===== config.mk =====
export PLATFORM = ihp-sg13g2
export DESIGN_NAME = coin_acceptor
export DESIGN_NICKNAME = d
export VERILOG_FILES = /design/src/rtl/vm_pkg.sv /design/src/rtl/coin_debounce.sv /design/src/rtl/coin_acceptor.sv
export SDC_FILE = /design/constraint.sdc
export NUM_CORES = 1
export LEC_CHECK = 0
export BUFFER_PORTS_ARGS = -buffer_cell sg13g2_buf_4
export CAP_MARGIN = 30
export CORE_AREA = 20 20 146 99
export DETAILED_ROUTE_END_ITERATION = 8
export DIE_AREA = 0 0 166 119
export PLACE_DENSITY = 0.84
export SLEW_MARGIN = 10
export SYNTH_ARGS = -nofsm -noshare
export SYNTH_HDL_FRONTEND = slang
export SYNTH_HIERARCHICAL = 1
export SYNTH_SLANG_ARGS = --single-unit
export TNS_END_PERCENT = 5

===== constraint.sdc =====
create_clock -name clk -period 3.3 [get_ports clk]
set_clock_uncertainty 0.2 [all_clocks]
set_input_delay 0.495 -clock clk [delete_from_list [all_inputs] [get_ports clk]]
set_output_delay 0.495 -clock clk [all_outputs]
set_load 0.01 [all_outputs]

===== src/rtl/vm_pkg.sv =====
// vm_pkg: coin codes and transmit FSM encoding
// shared by the vending-machine coin front end.
package vm_pkg;

  localparam logic [1:0] COIN_NONE = 2'd0;
  localparam logic [1:0] COIN_1    = 2'd1;
  localparam logic [1:0] COIN_2    = 2'd2;

  typedef enum logic [1:0] {
    IDLE = 2'd0,
    SEND = 2'd1,
    GAP  = 2'd2
  } tx_state_t;

endpackage


===== src/rtl/coin_debounce.sv =====
// coin_debounce: 2-flop synchronizer, debounce counter and rising-edge strobe.
// Ports: clk, rst_n, sense (raw async line), rise (one-cycle event on debounced 0->1).
module coin_debounce #(
  parameter int DEBOUNCE_CYC = 500000
) (
  input  logic clk,
  input  logic rst_n,
  input  logic sense,
  output logic rise
);

  localparam int CW = $clog2(DEBOUNCE_CYC + 1);
  localparam logic [CW-1:0] CMAX = CW'(DEBOUNCE_CYC);

  logic [1:0]    sync_q;
  logic [CW-1:0] cnt_q;
  logic          level_q;
  logic          sync;

  assign sync = sync_q[1];

  // Once the mismatch has lasted CMAX cycles the level flips.
  always_ff @(posedge clk or negedge rst_n) begin
    if (!rst_n) begin
      sync_q  <= '0;
      cnt_q   <= '0;
      level_q <= 1'b0;
      rise    <= 1'b0;
    end else begin
      sync_q <= {sync_q[0], sense};
      rise   <= 1'b0;
      if (cnt_q == CMAX) begin
        level_q <= ~level_q;
        cnt_q   <= '0;
        rise    <= ~level_q;
      end else if (sync != level_q) begin
        cnt_q <= cnt_q + CW'(1);
      end else begin
        cnt_q <= '0;
      end
    end
  end

endmodule


===== src/rtl/coin_acceptor.sv =====
// coin_acceptor: debounced coin slots -> FIFO -> paced 2-bit coin bus.
// Ports: clk, rst_n, sense1/sense2 (raw), vend_busy; coin, reject_code, fifo_full, pending.
module coin_acceptor
  import vm_pkg::*;
#(
  parameter int DEBOUNCE_CYC = 500000,
  parameter int GAP_CYC      = 2,
  parameter int FIFO_DEPTH   = 4
) (
  input  logic                        clk,
  input  logic                        rst_n,
  input  logic                        sense1,
  input  logic                        sense2,
  input  logic                        vend_busy,
  output logic [1:0]                  coin,
  output logic [1:0]                  reject_code,
  output logic                        fifo_full,
  output logic [$clog2(FIFO_DEPTH):0] pending
);

  localparam int AW = $clog2(FIFO_DEPTH);
  localparam int PW = AW + 1;
  localparam int GW = $clog2(GAP_CYC + 1);
  localparam logic [GW-1:0] GLAST = GW'(GAP_CYC - 1);

  logic          rise1;
  logic          rise2;
  logic          hold_q;
  logic          hold_d;
  logic [1:0]    ev_code;
  logic          ev;
  logic          push;
  logic          pop;
  logic          can_pop;
  logic [1:0]    reject_d;
  logic [1:0]    coin_d;
  logic [1:0]    mem [FIFO_DEPTH];
  logic [AW-1:0] wr_q;
  logic [AW-1:0] rd_q;
  logic [PW-1:0] cnt_d;
  logic [GW-1:0] gap_q;
  logic [GW-1:0] gap_d;
  tx_state_t     state_q;
  tx_state_t     state_d;

  coin_debounce #(.DEBOUNCE_CYC(DEBOUNCE_CYC)) u_db1 (
    .clk  (clk),
    .rst_n(rst_n),
    .sense(sense1),
    .rise (rise1)
  );

  coin_debounce #(.DEBOUNCE_CYC(DEBOUNCE_CYC)) u_db2 (
    .clk  (clk),
    .rst_n(rst_n),
    .sense(sense2),
    .rise (rise2)
  );

  // Held 2-unit coin from a simultaneous pair goes first.
  always_comb begin
    ev_code = COIN_NONE;
    if (hold_q)     ev_code = COIN_2;
    else if (rise1) ev_code = COIN_1;
    else if (rise2) ev_code = COIN_2;
  end

  assign ev     = (ev_code != COIN_NONE);
  assign hold_d = !hold_q && rise1 && rise2;
  assign push   = ev && !vend_busy && !fifo_full;

  always_comb begin
    reject_d = COIN_NONE;
    if (ev && !push) reject_d = ev_code;
  end

  assign can_pop = (pending != '0) && !vend_busy;

  // Last GAP cycle may launch the next code directly.
  always_comb begin
    state_d = state_q;
    gap_d   = gap_q;
    pop     = 1'b0;
    unique case (state_q)
      IDLE: begin
        if (can_pop) begin
          pop     = 1'b1;
          state_d = SEND;
        end
      end
      SEND: begin
        state_d = GAP;
        gap_d   = '0;
      end
      GAP: begin
        if (gap_q == GLAST) begin
          if (can_pop) begin
            pop     = 1'b1;
            state_d = SEND;
          end else begin
            state_d = IDLE;
          end
        end else begin
          gap_d = gap_q + GW'(1);
        end
      end
      default: state_d = IDLE;
    endcase
  end

  always_comb begin
    coin_d = COIN_NONE;
    if (pop) coin_d = mem[rd_q];
  end

  always_comb begin
    cnt_d = pending;
    if (push && !pop)      cnt_d = pending + PW'(1);
    else if (pop && !push) cnt_d = pending - PW'(1);
  end

  always_ff @(posedge clk or negedge rst_n) begin
    if (!rst_n) begin
      state_q     <= IDLE;
      gap_q       <= '0;
      hold_q      <= 1'b0;
      coin        <= COIN_NONE;
      reject_code <= COIN_NONE;
      fifo_full   <= 1'b0;
      pending     <= '0;
      wr_q        <= '0;
      rd_q        <= '0;
      for (int i = 0; i < FIFO_DEPTH; i++)
        mem[i] <= COIN_NONE;
    end else begin
      state_q     <= state_d;
      gap_q       <= gap_d;
      hold_q      <= hold_d;
      coin        <= coin_d;
      reject_code <= reject_d;
      pending     <= cnt_d;
      fifo_full   <= (cnt_d == PW'(FIFO_DEPTH));
      if (push) begin
        mem[wr_q] <= ev_code;
        wr_q      <= wr_q + AW'(1);
      end
      if (pop) rd_q <= rd_q + AW'(1);
    end
  end

endmodule

==> results of run 1 <==
## Yosys cell counts, drive strengths merged
| master | count | area share |
|---|---|---|
| nand3 | 14 | 0.021 |
| xor2 | 13 | 0.031 |
| dfrbpq | 71 | 0.58 |
| nor2b | 4 | 0.0072 |
| nor3 | 8 | 0.013 |
| o21ai | 2 | 0.0030 |
| buf | 7 | 0.013 |
| nand4 | 9 | 0.016 |
| a21o | 1 | 0.0021 |
| and3 | 3 | 0.0063 |
| nor4 | 24 | 0.043 |
| nand2b | 8 | 0.014 |
| nand2 | 18 | 0.022 |
| nand3b | 1 | 0.0021 |
| and4 | 4 | 0.010 |
| inv | 17 | 0.015 |
| and2 | 9 | 0.014 |
| mux2 | 6 | 0.018 |
| mux4 | 2 | 0.013 |
| a21oi | 6 | 0.0099 |
| xnor2 | 32 | 0.077 |
| or2 | 4 | 0.0063 |
| nor2 | 55 | 0.067 |
## flip-flops by register name (all words and copies together), names as in the netlist, 3 cells and up
name	cells
pending	3
u_db1/cnt_q	19
mem	8
u_db2/cnt_q	19
## worst max-delay path, cell delays in order (launching register included)
cell and delay [ps]:
dfrbpq_1 250, and4_2 260, nand4_1 190, buf_1 170, nor4_1 210, xnor2_1 140, nor2_1 50
## stage by stage
stage                util  total power (µW)
floorplan               -              1270
global placement    0.659              1300
detailed placement  0.659              1300
CTS                 0.705              1900
global route        0.705              1950
finish              0.705              1890
## worst min path at each step
stage                                      to  cells after the start  slack (ps)
global route        u_db1/sync_q[1]$_DFF_PN0_                      0          10
CTS                 u_db1/sync_q[1]$_DFF_PN0_                      0           6
finish              u_db1/sync_q[1]$_DFF_PN0_                      0           2
floorplan           u_db1/sync_q[1]$_DFF_PN0_                      0         -20
global placement    u_db1/sync_q[1]$_DFF_PN0_                      0          -9
detailed placement  u_db1/sync_q[1]$_DFF_PN0_                      0          -7
## final cells by class
type | count | area share
Sequential cell | 71 | 0.519
Multi-Input combinational cell | 223 | 0.357
Clock buffer | 17 | 0.0584
Timing Repair Buffer | 29 | 0.0444
Inverter | 17 | 0.0138
Clock inverter | 9 | 0.00731
## cell families after synthesis
kind of cell | after synthesis | synth area share
AND/OR/NAND/NOR | 161 | 0.243
flip-flops | 71 | 0.576
XOR/XNOR | 45 | 0.108
buffers and inverters | 24 | 0.0279
AO/OA/AOI/OAI | 9 | 0.0150
multiplexers | 8 | 0.0309
## metal layers
layer / vias to the layer above / global-route usage / part of all wire
Metal5: - / 0 / 0.00023
Metal4: 2 / 0 / 0.013
Metal3: 40 / 0.105 / 0.46
Metal2: 1122 / 0.153 / 0.52
Metal1: 1218 / - / -
## where the power goes
| group | internal [µW] | total, µW | switching [µW] |
|---|---|---|---|
| registers | 1200 | 1220 | 24.9 |
| clock network | 373 | 605 | 232 |
| logic | 40.6 | 67.2 | 26.6 |
| total | 1610 | 1890 | 283 |
==> results.md, run 1 <==
* Setup TNS at 0 ps
* R2R depth at 6
* Number of placement rows at 20
* Die Y at 119 µm
* Critical path class: reg2reg
* Mapped Nets at 323
* Yosys reg bits at 71
* Place WS at 1730 ps
* Num CTS Buffers at 17
* Worst-Skew Late Latency at 330 ps
* # IOs at 13
* F_max at 0.630 GHz
* Tap cells at 0
* Pleak at 0.219 µW
* Total clock sinks at 71
* # DRC at 0
* Clock transition at path regs at 30 ps
* Worst Setup EP: u_db1/cnt_q[16]$_DFF_PN0_
* Fin crit share at 0.481
* WP data arrival at 1600 ps
* Tmin final at 1590 ps
* Seq/Total Area, Yosys at 0.576
* Netlist Area Pre-Place at 6040 µm²
* CP Launch Type: flop
* Vias in the first global route at 2494
* Longest Clk Path Bufs at 2
* Detailed router's first-iteration violation count at ~110
* Reg-to-reg slack, setup at 1710 ps
* Most common cell after layout, fill and taps aside: dfrbpq_1
* Critical Path Start: u_db1/cnt_q[0]$_DFF_PN0_
* Failing checks: fanout limit
* Max H-tree Level at 4
* HP Class: reg2reg
* Post-DR vias/cell at 6.51
* Synth-to-Final Area Change at 11.0%
* Register area at 3480 µm²
* Core area at between 9000 and 10000 µm²
* Starting Density at 0.636
* Slew HR at 0.882
* CTS root buffer: buf_4
* Die X-Extent at 166 µm
* MaxCap Viol Count at 0
* DR WL/cell at 23.3 µm
* First-pass GRT wire length at 14300 µm
* Final setup viols at 0
* Cells after synthesis at roughly 320
* Design Area, Final at approximately 6700 µm²
* VDD IR-drop max at 2.91 mV
* RSZ-0062 raised after global routing: false
* All-layer global routing usage at 0.0630
* Fin nets at 364
* CTS resizes at 0
* Number of I/O port buffers at 12
* Via count at 2382
* CP Max Fanout at 7
* Worst-Margin Slew at 297 ps
* Post-route setup slack at 1710 ps
* Initial antenna violation count at 0
* Most frequent cells in the layout: 71 x dfrbpq_1, 53 x nor2_1, 32 x xnor2_1, 26 x inv_1, 24 x nor4_1
* Synthesized area per cell at about 19 µm²
* Setup repair bufs after CTS at 0
* Final hold vios at 0
* RR Endpoint: u_db1/cnt_q[16]$_DFF_PN0_
* Final antenna-violating net count at 0
* Status: finished with violations
* Total die area at 19800 µm²
* Synth cell types at 34
* Final Slew Violations at 0
* Metal2 WL at 4480 µm
* Metal3 wire length at 3940 µm
* Hold Crit Start: u_db1/sync_q[0]$_DFF_PN0_
* Total Wirelength at 8520 µm
* Hold slack at roughly 2.3 ps
* Reg2Reg Launch Point: u_db1/cnt_q[0]$_DFF_PN0_
* DR WL Metal4 at approximately 110 µm
* Multi-input gate area at 2400 µm²
* Gpl congestion at 0.469
* Cts hold-fix bufs at 0
* Pwr Density at around 280 nW/µm²
* CP endpoint kind: flop
* Drt first pass iters at 4
* Total grt overflow at 0
* CP required at around 3300 ps
* Placed cells at between 300 and 400
* Synth warnings at 5
* Filler Cells Inserted at 394
* DP HPWL at between 6000 and 7000 µm
* Cell Area, Placed at 6270 µm²
* Largest net degree at the start of global routing at 17
* CTS tree: built
* Share of layout cells above drive strength 1 at 0.115
* ANT cells at 0
* Final Non-Filler Cells at between 300 and 400
* Max-fanout violation count at 1
Power figures use the tool's default switching activity.
==> run 2, diff against run 1 <==
--- a/config.mk
+++ b/config.mk
@@ -7,10 +7,10 @@
 export LEC_CHECK = 0
 export BUFFER_PORTS_ARGS = -buffer_cell sg13g2_buf_4
 export CAP_MARGIN = 30
-export CORE_AREA = 20 20 146 99
+export CORE_AREA = 20 20 158 106
 export DETAILED_ROUTE_END_ITERATION = 8
-export DIE_AREA = 0 0 166 119
-export PLACE_DENSITY = 0.84
+export DIE_AREA = 0 0 178 126
+export PLACE_DENSITY = 0.74
 export SLEW_MARGIN = 10
 export SYNTH_ARGS = -nofsm -noshare
 export SYNTH_HDL_FRONTEND = slang
==> constraint.sdc (replaced) <==
create_clock -name clk -period 1.31 [get_ports clk]
set_clock_uncertainty 0.2 [all_clocks]
set_input_delay 0.1965 -clock clk [delete_from_list [all_inputs] [get_ports clk]]
set_output_delay 0.1965 -clock clk [all_outputs]
set_load 0.01 [all_outputs]
==> run 2 against run 1 <==
Effect of this change: the flow finishes with violations (fanout limit, setup timing); sequential share of layout area decreased by 3.2 points; via count is 2.5% higher; sequential power grew to 2.5 times the previous value; setup slack got worse by 1800 ps; first-iteration DRC count down 10%; wire length up 8.8%; die area rose by 14%; count of clock-buffer cells in the layout stayed put; global-route usage decreased by 0.37 points; clock power rose to 2.5 times the previous value; flip-flop and latch count stayed put; combinational power grew to 3.0 times the previous value; critical path type unchanged; critical endpoint is now u_db2/cnt_q[14]$_DFF_PN0_.
==> results.md, run 2 (synthesized netlist as in run 1, its figures left out) <==
* Final Non-Filler Cells at 402 (was 366)
* Setup repair bufs after CTS at 0 (unchanged)
* Die X-Extent at 178 µm (was 166 µm)
* Fin nets at 400 (was 364)
* Worst-Margin Slew at 237 ps (was 297 ps)
* HP Class: reg2reg (unchanged)
* Worst-Skew Late Latency at 330 ps (about the same)
* Power, Total at 4790 µW (was 1890 µW)
* Metal2 WL at 4900 µm (was 4480 µm)
* Tmin final at 1360 ps (was 1590 ps)
* Longest Clk Path Bufs at 2 (unchanged)
* Drt first pass iters at 4 (unchanged)
* CTS tree: built (unchanged)
* Pleak at 0.312 µW (was 0.219 µW)
* VDD IR-drop max at 5.38 mV (was 2.91 mV)
* # DRC at 0 (unchanged)
* Top Metal Used: Metal4 (was Metal5)
* Largest regs: u_db1/cnt_q: 19 flops, u_db2/cnt_q: 19 flops, mem: 8 flops (unchanged)
* Hold Crit Start: gap_q[1]$_DFFE_PN0P_ (was u_db1/sync_q[0]$_DFF_PN0_)
* Number of I/O port buffers at 12 (unchanged)
* Final antenna-violating net count at 0 (unchanged)
* Num CTS Buffers at 17 (unchanged)
* Starting Density at 0.528 (was 0.636)
* Design Area, Final at 7150 µm² (was 6710 µm²)
* Most common cell after layout, fill and taps aside: dfrbpq_1 (unchanged)
* Post-route setup slack at -53.4 ps (was 1710 ps)
* DR WL/cell at 23.1 µm (was 23.3 µm)
* RR Endpoint: u_db2/cnt_q[14]$_DFF_PN0_ (was u_db1/cnt_q[16]$_DFF_PN0_)
* Post-DR vias/cell at 6.07 (was 6.51)
* Total Wirelength at 9270 µm (was 8520 µm)
* Status: finished with violations (unchanged)
* Most frequent cells in the layout: 69 x dfrbpq_1, 52 x nor2_1, 40 x buf_1, 32 x xnor2_1, 26 x inv_1 (was 71 x dfrbpq_1, 53 x nor2_1, 32 x xnor2_1, 26 x inv_1, 24 x nor4_1)
* Total clock sinks at 71 (unchanged)
* Slew HR at 0.905 (was 0.882)
* CP Launch Type: flop (unchanged)
* CP required at 1320 ps (was 3310 ps)
* First-pass GRT wire length at 15400 µm (was 14300 µm)
* Final Slew Violations at 0 (unchanged)
* Die Y at 126 µm (was 119 µm)
* Largest net degree at the start of global routing at 17 (unchanged)
* # IOs at 13 (unchanged)
* Placed cells at 370 (was 340)
* Metal3 wire length at 4190 µm (was 3940 µm)
* R2R depth at 6 (unchanged)
* RSZ-0062 raised after global routing: true (was false)
* Total die area at 22400 µm² (was 19800 µm²)
* CP endpoint kind: flop (unchanged)
* ANT cells at 0 (unchanged)
* DP HPWL at 6730 µm (was 6240 µm)
* MaxCap Viol Count at 0 (unchanged)
* Setup TNS at -60.9 ps (was 0 ps)
* Critical path class: reg2reg (unchanged)
* Vias in the first global route at 2619 (was 2494)
* Max H-tree Level at 4 (unchanged)
* Reg2Reg Launch Point: u_db2/cnt_q[0]$_DFF_PN0_ (was u_db1/cnt_q[0]$_DFF_PN0_)
* Reg-to-reg slack, setup at -50 ps (was 1710 ps)
* Initial antenna violation count at 0 (unchanged)
* All-layer global routing usage at 0.0592 (was 0.0630)
* Final setup viols at 3 (was 0)
* Core area at 11500 µm² (was 9510 µm²)
* WP data arrival at 1370 ps (was 1600 ps)
* Synth-to-Final Area Change at 18.3% (was 11.0%)
* WHS Path Cells at 2 (was 0)
* Total grt overflow at 0 (unchanged)
* Clock transition at path regs at 30 ps (about the same)
* Number of placement rows at 22 (was 20)
* Final hold vios at 0 (unchanged)
* Tap cells at 0 (unchanged)
* CP Max Fanout at 8 (was 7)
* CTS root buffer: buf_4 (unchanged)
* Failing checks: fanout limit, setup timing (was fanout limit)
* Cell Area, Placed at 6500 µm² (was 6270 µm²)
* Gpl congestion at 0.474 (was 0.469)
* Detailed router's first-iteration violation count at 94 (was 105)
* F_max at 0.733 GHz (was 0.630 GHz)
* Hold EP: gap_q[1]$_DFFE_PN0P_ (was u_db1/sync_q[1]$_DFF_PN0_)
* Via count at 2442 (was 2382)
* Max-fanout violation count at 1 (unchanged)
* Share of layout cells above drive strength 1 at 0.157 (was 0.115)
* Filler Cells Inserted at 555 (was 394)
* DR WL Metal4 at 184 µm (was 110 µm)
* Pwr Density at 670 nW/µm² (was 282 nW/µm²)
* Fin crit share at 1.04 (was 0.481)
[run 2: final cells by class]
type | count | area [µm²] | share of cell area
Sequential cell | 71 | 3480 | 0.487
Multi-Input combinational cell | 223 | 2490 | 0.349
Timing Repair Buffer | 65 | 642 | 0.0898
Clock buffer | 17 | 392 | 0.0548
Inverter | 17 | 92.5 | 0.0129
Clock inverter | 9 | 49.0 | 0.00685
[run 2: worst max-delay path by stage]
stage                         startpoint                   endpoint  slack (ps)  depth (start not counted)
2_1_floorplan   u_db1/cnt_q[0]$_DFF_PN0_  u_db1/cnt_q[16]$_DFF_PN0_          10                          6
3_3_place_gp   u_db1/cnt_q[17]$_DFF_PN0_  u_db1/cnt_q[13]$_DFF_PN0_          20                          5
3_5_place_dp   u_db2/cnt_q[13]$_DFF_PN0_   u_db2/cnt_q[5]$_DFF_PN0_         -20                          5
4_1_cts         u_db1/cnt_q[3]$_DFF_PN0_  u_db1/cnt_q[17]$_DFF_PN0_         -10                          6
5_1_grt         u_db2/cnt_q[2]$_DFF_PN0_  u_db2/cnt_q[14]$_DFF_PN0_         -90                          6
6_report        u_db2/cnt_q[0]$_DFF_PN0_  u_db2/cnt_q[14]$_DFF_PN0_         -50                          6
[run 2: metal layers]
layer,vias up,global-route usage
Metal3,40,0.101
Metal2,1101,0.141
Metal5,-,0
Metal1,1301,-
Metal4,0,0
[run 2: worst max-delay path, cell delays in order, from the launching register on]
cell and delay, ps:
dfrbpq_1 210, and4_2 200, nand4_1 120, buf_4 130, nor4_1 180, xnor2_1 150, nor2_1 50
[run 2: through the flow]
stage | hold slack (ps) | utilization | setup WS, ps
2_1_floorplan | -16.4 | - | 12.3
3_3_place_gp | -15.1 | 0.567 | 20.4
3_5_place_dp | -11.3 | 0.567 | -24.8
4_1_cts | 94.4 | 0.615 | -14.7
5_1_grt | 107 | 0.624 | -88.1
6_report | 87.9 | 0.624 | -53.4
[run 2: power breakdown]
part | internal (µW) | switching (µW)
Sequential | 3010 | 52.4
Combinational | 120 | 82.5
Clock | 939 | 587
Total | 4070 | 722
[run 2: timing repair]
item / CTS / global route
hold endpoints to repair: 10 / 0
hold buffers: 6 / 0
endpoints found under the setup margin: 11 / 31
pin swaps: 0 / 4
gates cloned: 0 / 0
resized for setup: 2 / 15
==> run 3, diff against run 2 <==
--- a/config.mk
+++ b/config.mk
@@ -5,12 +5,14 @@
 export SDC_FILE = /design/constraint.sdc
 export NUM_CORES = 1
 export LEC_CHECK = 0
+export ABC_AREA = 1
 export BUFFER_PORTS_ARGS = -buffer_cell sg13g2_buf_4
 export CAP_MARGIN = 30
-export CORE_AREA = 20 20 158 106
+export CORE_AREA = 20 20 156 105
+export CTS_CLUSTER_DIAMETER = 80
 export DETAILED_ROUTE_END_ITERATION = 8
-export DIE_AREA = 0 0 178 126
-export PLACE_DENSITY = 0.74
+export DIE_AREA = 0 0 176 125
+export PLACE_DENSITY = 0.75
 export SLEW_MARGIN = 10
 export SYNTH_ARGS = -nofsm -noshare
 export SYNTH_HDL_FRONTEND = slang
==> run 3 against run 2 <==
Effect of this change: the run still ends with fanout limit, setup timing unresolved; sequential share of layout area decreased by 0.18 points; sequential power decreased by 5%; combinational power is 50% lower; global-route usage grew 0.15 points; synthesized area down 2.6%; critical endpoint is now u_db2/cnt_q[16]$_DFF_PN0_.
==> results.md, run 3 <==
* Status: finished with violations (unchanged)
* Failing checks: fanout limit, setup timing (unchanged)
* RSZ-0062 raised after global routing: true (unchanged)
* Setup TNS at -2620 ps (was -60.9 ps)
* Share of layout cells above drive strength 1 at 0.184 (was 0.157)
* WHS Path Cells at 5 (was 2)
* Slew HR at 0.910 (was 0.905)
* Die X-Extent at 176 µm (was 178 µm)
* Largest regs: u_db1/cnt_q: 19 flops, u_db2/cnt_q: 19 flops, mem: 8 flops (unchanged)
* Total grt overflow at 0 (unchanged)
* CP Launch Type: flop (unchanged)
* CP peak stage delay at 190 ps (was 210 ps)
* Detailed router's first-iteration violation count at 117 (was 94)
* Most common cell after layout, fill and taps aside: inv_1 (was dfrbpq_1)
* Synth area leader: dfrbpq_1 (unchanged)
* Number of I/O port buffers at 12 (unchanged)
* RR Endpoint: u_db2/cnt_q[16]$_DFF_PN0_ (was u_db2/cnt_q[14]$_DFF_PN0_)
* Tmin final at 1540 ps (was 1360 ps)
* Fin nets at 466 (was 400)
* Vias in the first global route at 2716 (was 2619)
* DR WL/cell at 19.7 µm (was 23.1 µm)
* Netlist Area Pre-Place at 5890 µm² (was 6040 µm²)
* Worst-Skew Late Latency at 330 ps (about the same)
* Yosys reg bits at 71 (unchanged)
* Cells after synthesis at 359 (was 318)
* P_sw at 658 µW (was 722 µW)
* Longest Clk Path Bufs at 2 (unchanged)
* Tap cells at 0 (unchanged)
* DP HPWL at 6890 µm (was 6730 µm)
* Mapped Nets at 364 (was 323)
* Fin crit share at 1.17 (was 1.04)
* Final Slew Violations at 0 (unchanged)
* Total Wirelength at 9210 µm (was 9270 µm)
* Hold Crit Start: vend_busy (was gap_q[1]$_DFFE_PN0P_)
* HP Class: in2reg (was reg2reg)
* Total clock sinks at 71 (unchanged)
* Switching Fraction at 0.145 (was 0.151)
* Final hold vios at 0 (unchanged)
* # DRC at 0 (unchanged)
* First-pass GRT wire length at 15400 µm (about the same)
* Initial antenna violation count at 0 (unchanged)
* Int Pwr at 3890 µW (was 4070 µW)
* DR WL Metal4 at 161 µm (was 184 µm)
* Final setup viols at 16 (was 3)
* # IOs at 13 (unchanged)
* Worst-Margin Slew at 227 ps (was 237 ps)
* Metal3 wire length at 4440 µm (was 4190 µm)
* VDD IR-drop max at 6.00 mV (was 5.38 mV)
* Via count at 2581 (was 2442)
* CTS tree: built (unchanged)
* CP required at 1310 ps (was 1320 ps)
* Synth-to-Final Area Change at 22.1% (was 18.3%)
* F_max at 0.650 GHz (was 0.733 GHz)
* Largest net degree at the start of global routing at 17 (unchanged)
* ANT cells at 0 (unchanged)
* Max-fanout violation count at 1 (unchanged)
* Core area at 10800 µm² (was 11500 µm²)
* Reg2Reg Launch Point: u_db2/cnt_q[1]$_DFF_PN0_ (was u_db2/cnt_q[0]$_DFF_PN0_)
* Worst path slowest cell: dfrbpq_2 (was dfrbpq_1)
* Clock transition at path regs at 30 ps (about the same)
* Drt first pass iters at 4 (unchanged)
* Number of placement rows at 21 (was 22)
* Hold slack at 39.2 ps (was 87.9 ps)
* Total die area at 22000 µm² (was 22400 µm²)
* Pleak at 0.265 µW (was 0.312 µW)
* Metal2 WL at 4610 µm (was 4900 µm)
* Hold EP: coin[0]$_DFF_PN0_ (was gap_q[1]$_DFFE_PN0P_)
* CP Max Fanout at 5 (was 8)
* All-layer global routing usage at 0.0607 (was 0.0592)
* Clock Power Share at 0.337 (was 0.318)
* Synth top area share at 0.591 (was 0.576)
* Post-DR vias/cell at 5.51 (was 6.07)
* Pwr Density at 633 nW/µm² (was 670 nW/µm²)
* WP data arrival at 1540 ps (was 1370 ps)
* R2R depth at 10 (was 6)
* Most frequent cells in the layout: 68 x inv_1, 66 x dfrbpq_1, 51 x buf_1, 41 x nor2_1, 36 x nand2_1 (was 69 x dfrbpq_1, 52 x nor2_1, 40 x buf_1, 32 x xnor2_1, 26 x inv_1)
* Gpl congestion at 0.471 (was 0.474)
* Synth area leaders: dfrbpq_1 59%, inv_1 5.7%, nor3_1 5.5% (was dfrbpq_1 58%, xnor2_1 7.7%, nor2_1 6.4%)
* Num CTS Buffers at 17 (unchanged)
* CTS root buffer: buf_4 (unchanged)
* MaxCap Viol Count at 0 (unchanged)
* Combinational Power Share at 0.022 (was 0.042)
* Starting Density at 0.546 (was 0.528)
* CP endpoint kind: flop (unchanged)
* Seq pwr share at 0.641 (was 0.639)
* Die Y at 125 µm (was 126 µm)
* Critical path class: reg2reg (unchanged)
* Count leader, synth: dfrbpq_1 (unchanged)
* Synthesized area per cell at 16.4 µm² (was 19.0 µm²)
* Max H-tree Level at 4 (unchanged)
* Post-route setup slack at -229 ps (was -53.4 ps)
* Cell chain of the critical path: nand2_2, nor3_2, nand4_1, nor3_2, nand4_1, buf_2, nor2_2, nand3_1, nand2b_1, a21oi_1 (was and4_2, nand4_1, buf_4, nor4_1, xnor2_1, nor2_1)
* Reg-to-reg slack, setup at -230 ps (was -50 ps)
* Synth cell types at 23 (was 34)
* Top FF cell, synth: dfrbpq_1 (unchanged)
* Final antenna-violating net count at 0 (unchanged)
* Synth warnings at 5 (unchanged)
* Seq/Total Area, Yosys at 0.591 (was 0.576)
* Critical Path Start: u_db2/cnt_q[1]$_DFF_PN0_ (was u_db2/cnt_q[0]$_DFF_PN0_)
* Commonest cells in the netlist: 71 x dfrbpq_1, 62 x inv_1, 41 x nor2_1 (was 71 x dfrbpq_1, 53 x nor2_1, 32 x xnor2_1)
## run 3: cell types whose count changed in the layout (fill, tap and decap cells not counted), moves of 11 or more
cell | previous run | this run
nor3_1 | 7 | 32
xnor2_1 | 32 | 8
nor4_1 | 16 | 2
buf_1 | 40 | 51
inv_1 | 26 | 68
nand2_1 | 17 | 36
nor2_1 | 52 | 41
xor2_1 | 13 | 2
## run 3: metrics by stage
stage                     setup slack [ps]   util  instance area [µm²]  std cells  power, µW
after floorplan                       -297      -                 5890        359       2970
final                                 -229  0.667                 7190        468       4550
after CTS                             -235  0.658                 7100        466       4580
after global routing                  -359  0.667                 7190        468       4670
after detailed placement              -215  0.607                 6540        434       3030
after global placement                -159  0.607                 6540        434       3030
## run 3: per-layer routing
layer,up-vias,part of all wire,track usage
Metal5,-,0,0
Metal1,1420,-,-
Metal2,1125,0.50,0.144
Metal3,36,0.48,0.104
Metal4,0,0.017,0
## run 3: logic make-up after synthesis
kind of cell / after synthesis / synth area share
buffers and inverters: 66 / 0.0635
AOI/OAI and AO/OA: 29 / 0.0453
and+or+nand+nor: 183 / 0.276
xor gates and xnor gates: 10 / 0.0247
DFF: 71 / 0.591
## run 3: worst max-delay path by stage
stage,end,cells past startpoint
floorplan,u_db1/cnt_q[16]$_DFF_PN0_,9
global placement,u_db2/cnt_q[16]$_DFF_PN0_,10
detailed placement,u_db2/cnt_q[15]$_DFF_PN0_,10
CTS,u_db2/cnt_q[16]$_DFF_PN0_,10
global route,u_db1/cnt_q[17]$_DFF_PN0_,11
finish,u_db2/cnt_q[16]$_DFF_PN0_,10
## run 3: worst max-delay path, delay by kind of cell, from the launching register on
kind	cells	cell delay (ps)
AOI/OAI and AO/OA	1	60
DFF	1	190
buffers and inverters	1	120
and+or+nand+nor	8	850
## run 3: cell type report
type / count / area, µm²
fillers: 533 / 3590
clock inverters: 9 / 49.0
repair buffers: 83 / 797
flip-flops and latches: 71 / 3490
inverters: 66 / 379
multi-input cells: 222 / 2080
clock buffers: 17 / 392
## run 3: power by group through the flow
| stage | sequential [µW] | clock (µW) | combinational (µW) |
|---|---|---|---|
| 5_1_grt | 2910 | 1650 | 113 |
| 4_1_cts | 2910 | 1570 | 99.5 |
| 3_5_place_dp | 2940 | 0 | 87.4 |
| 3_3_place_gp | 2940 | 0 | 85.8 |
| 6_report | 2910 | 1530 | 102 |
| 2_1_floorplan | 2940 | 0 | 24.2 |
## run 3: repair_timing
action                                  in CTS  in global routing
setup buffers                                0                  0
endpoints found under the setup margin      18                 37
pin swaps                                    1                  2
resized for setup                            5                 19
hold buffers                                 6                  2
endpoints found under the hold margin       15                  1
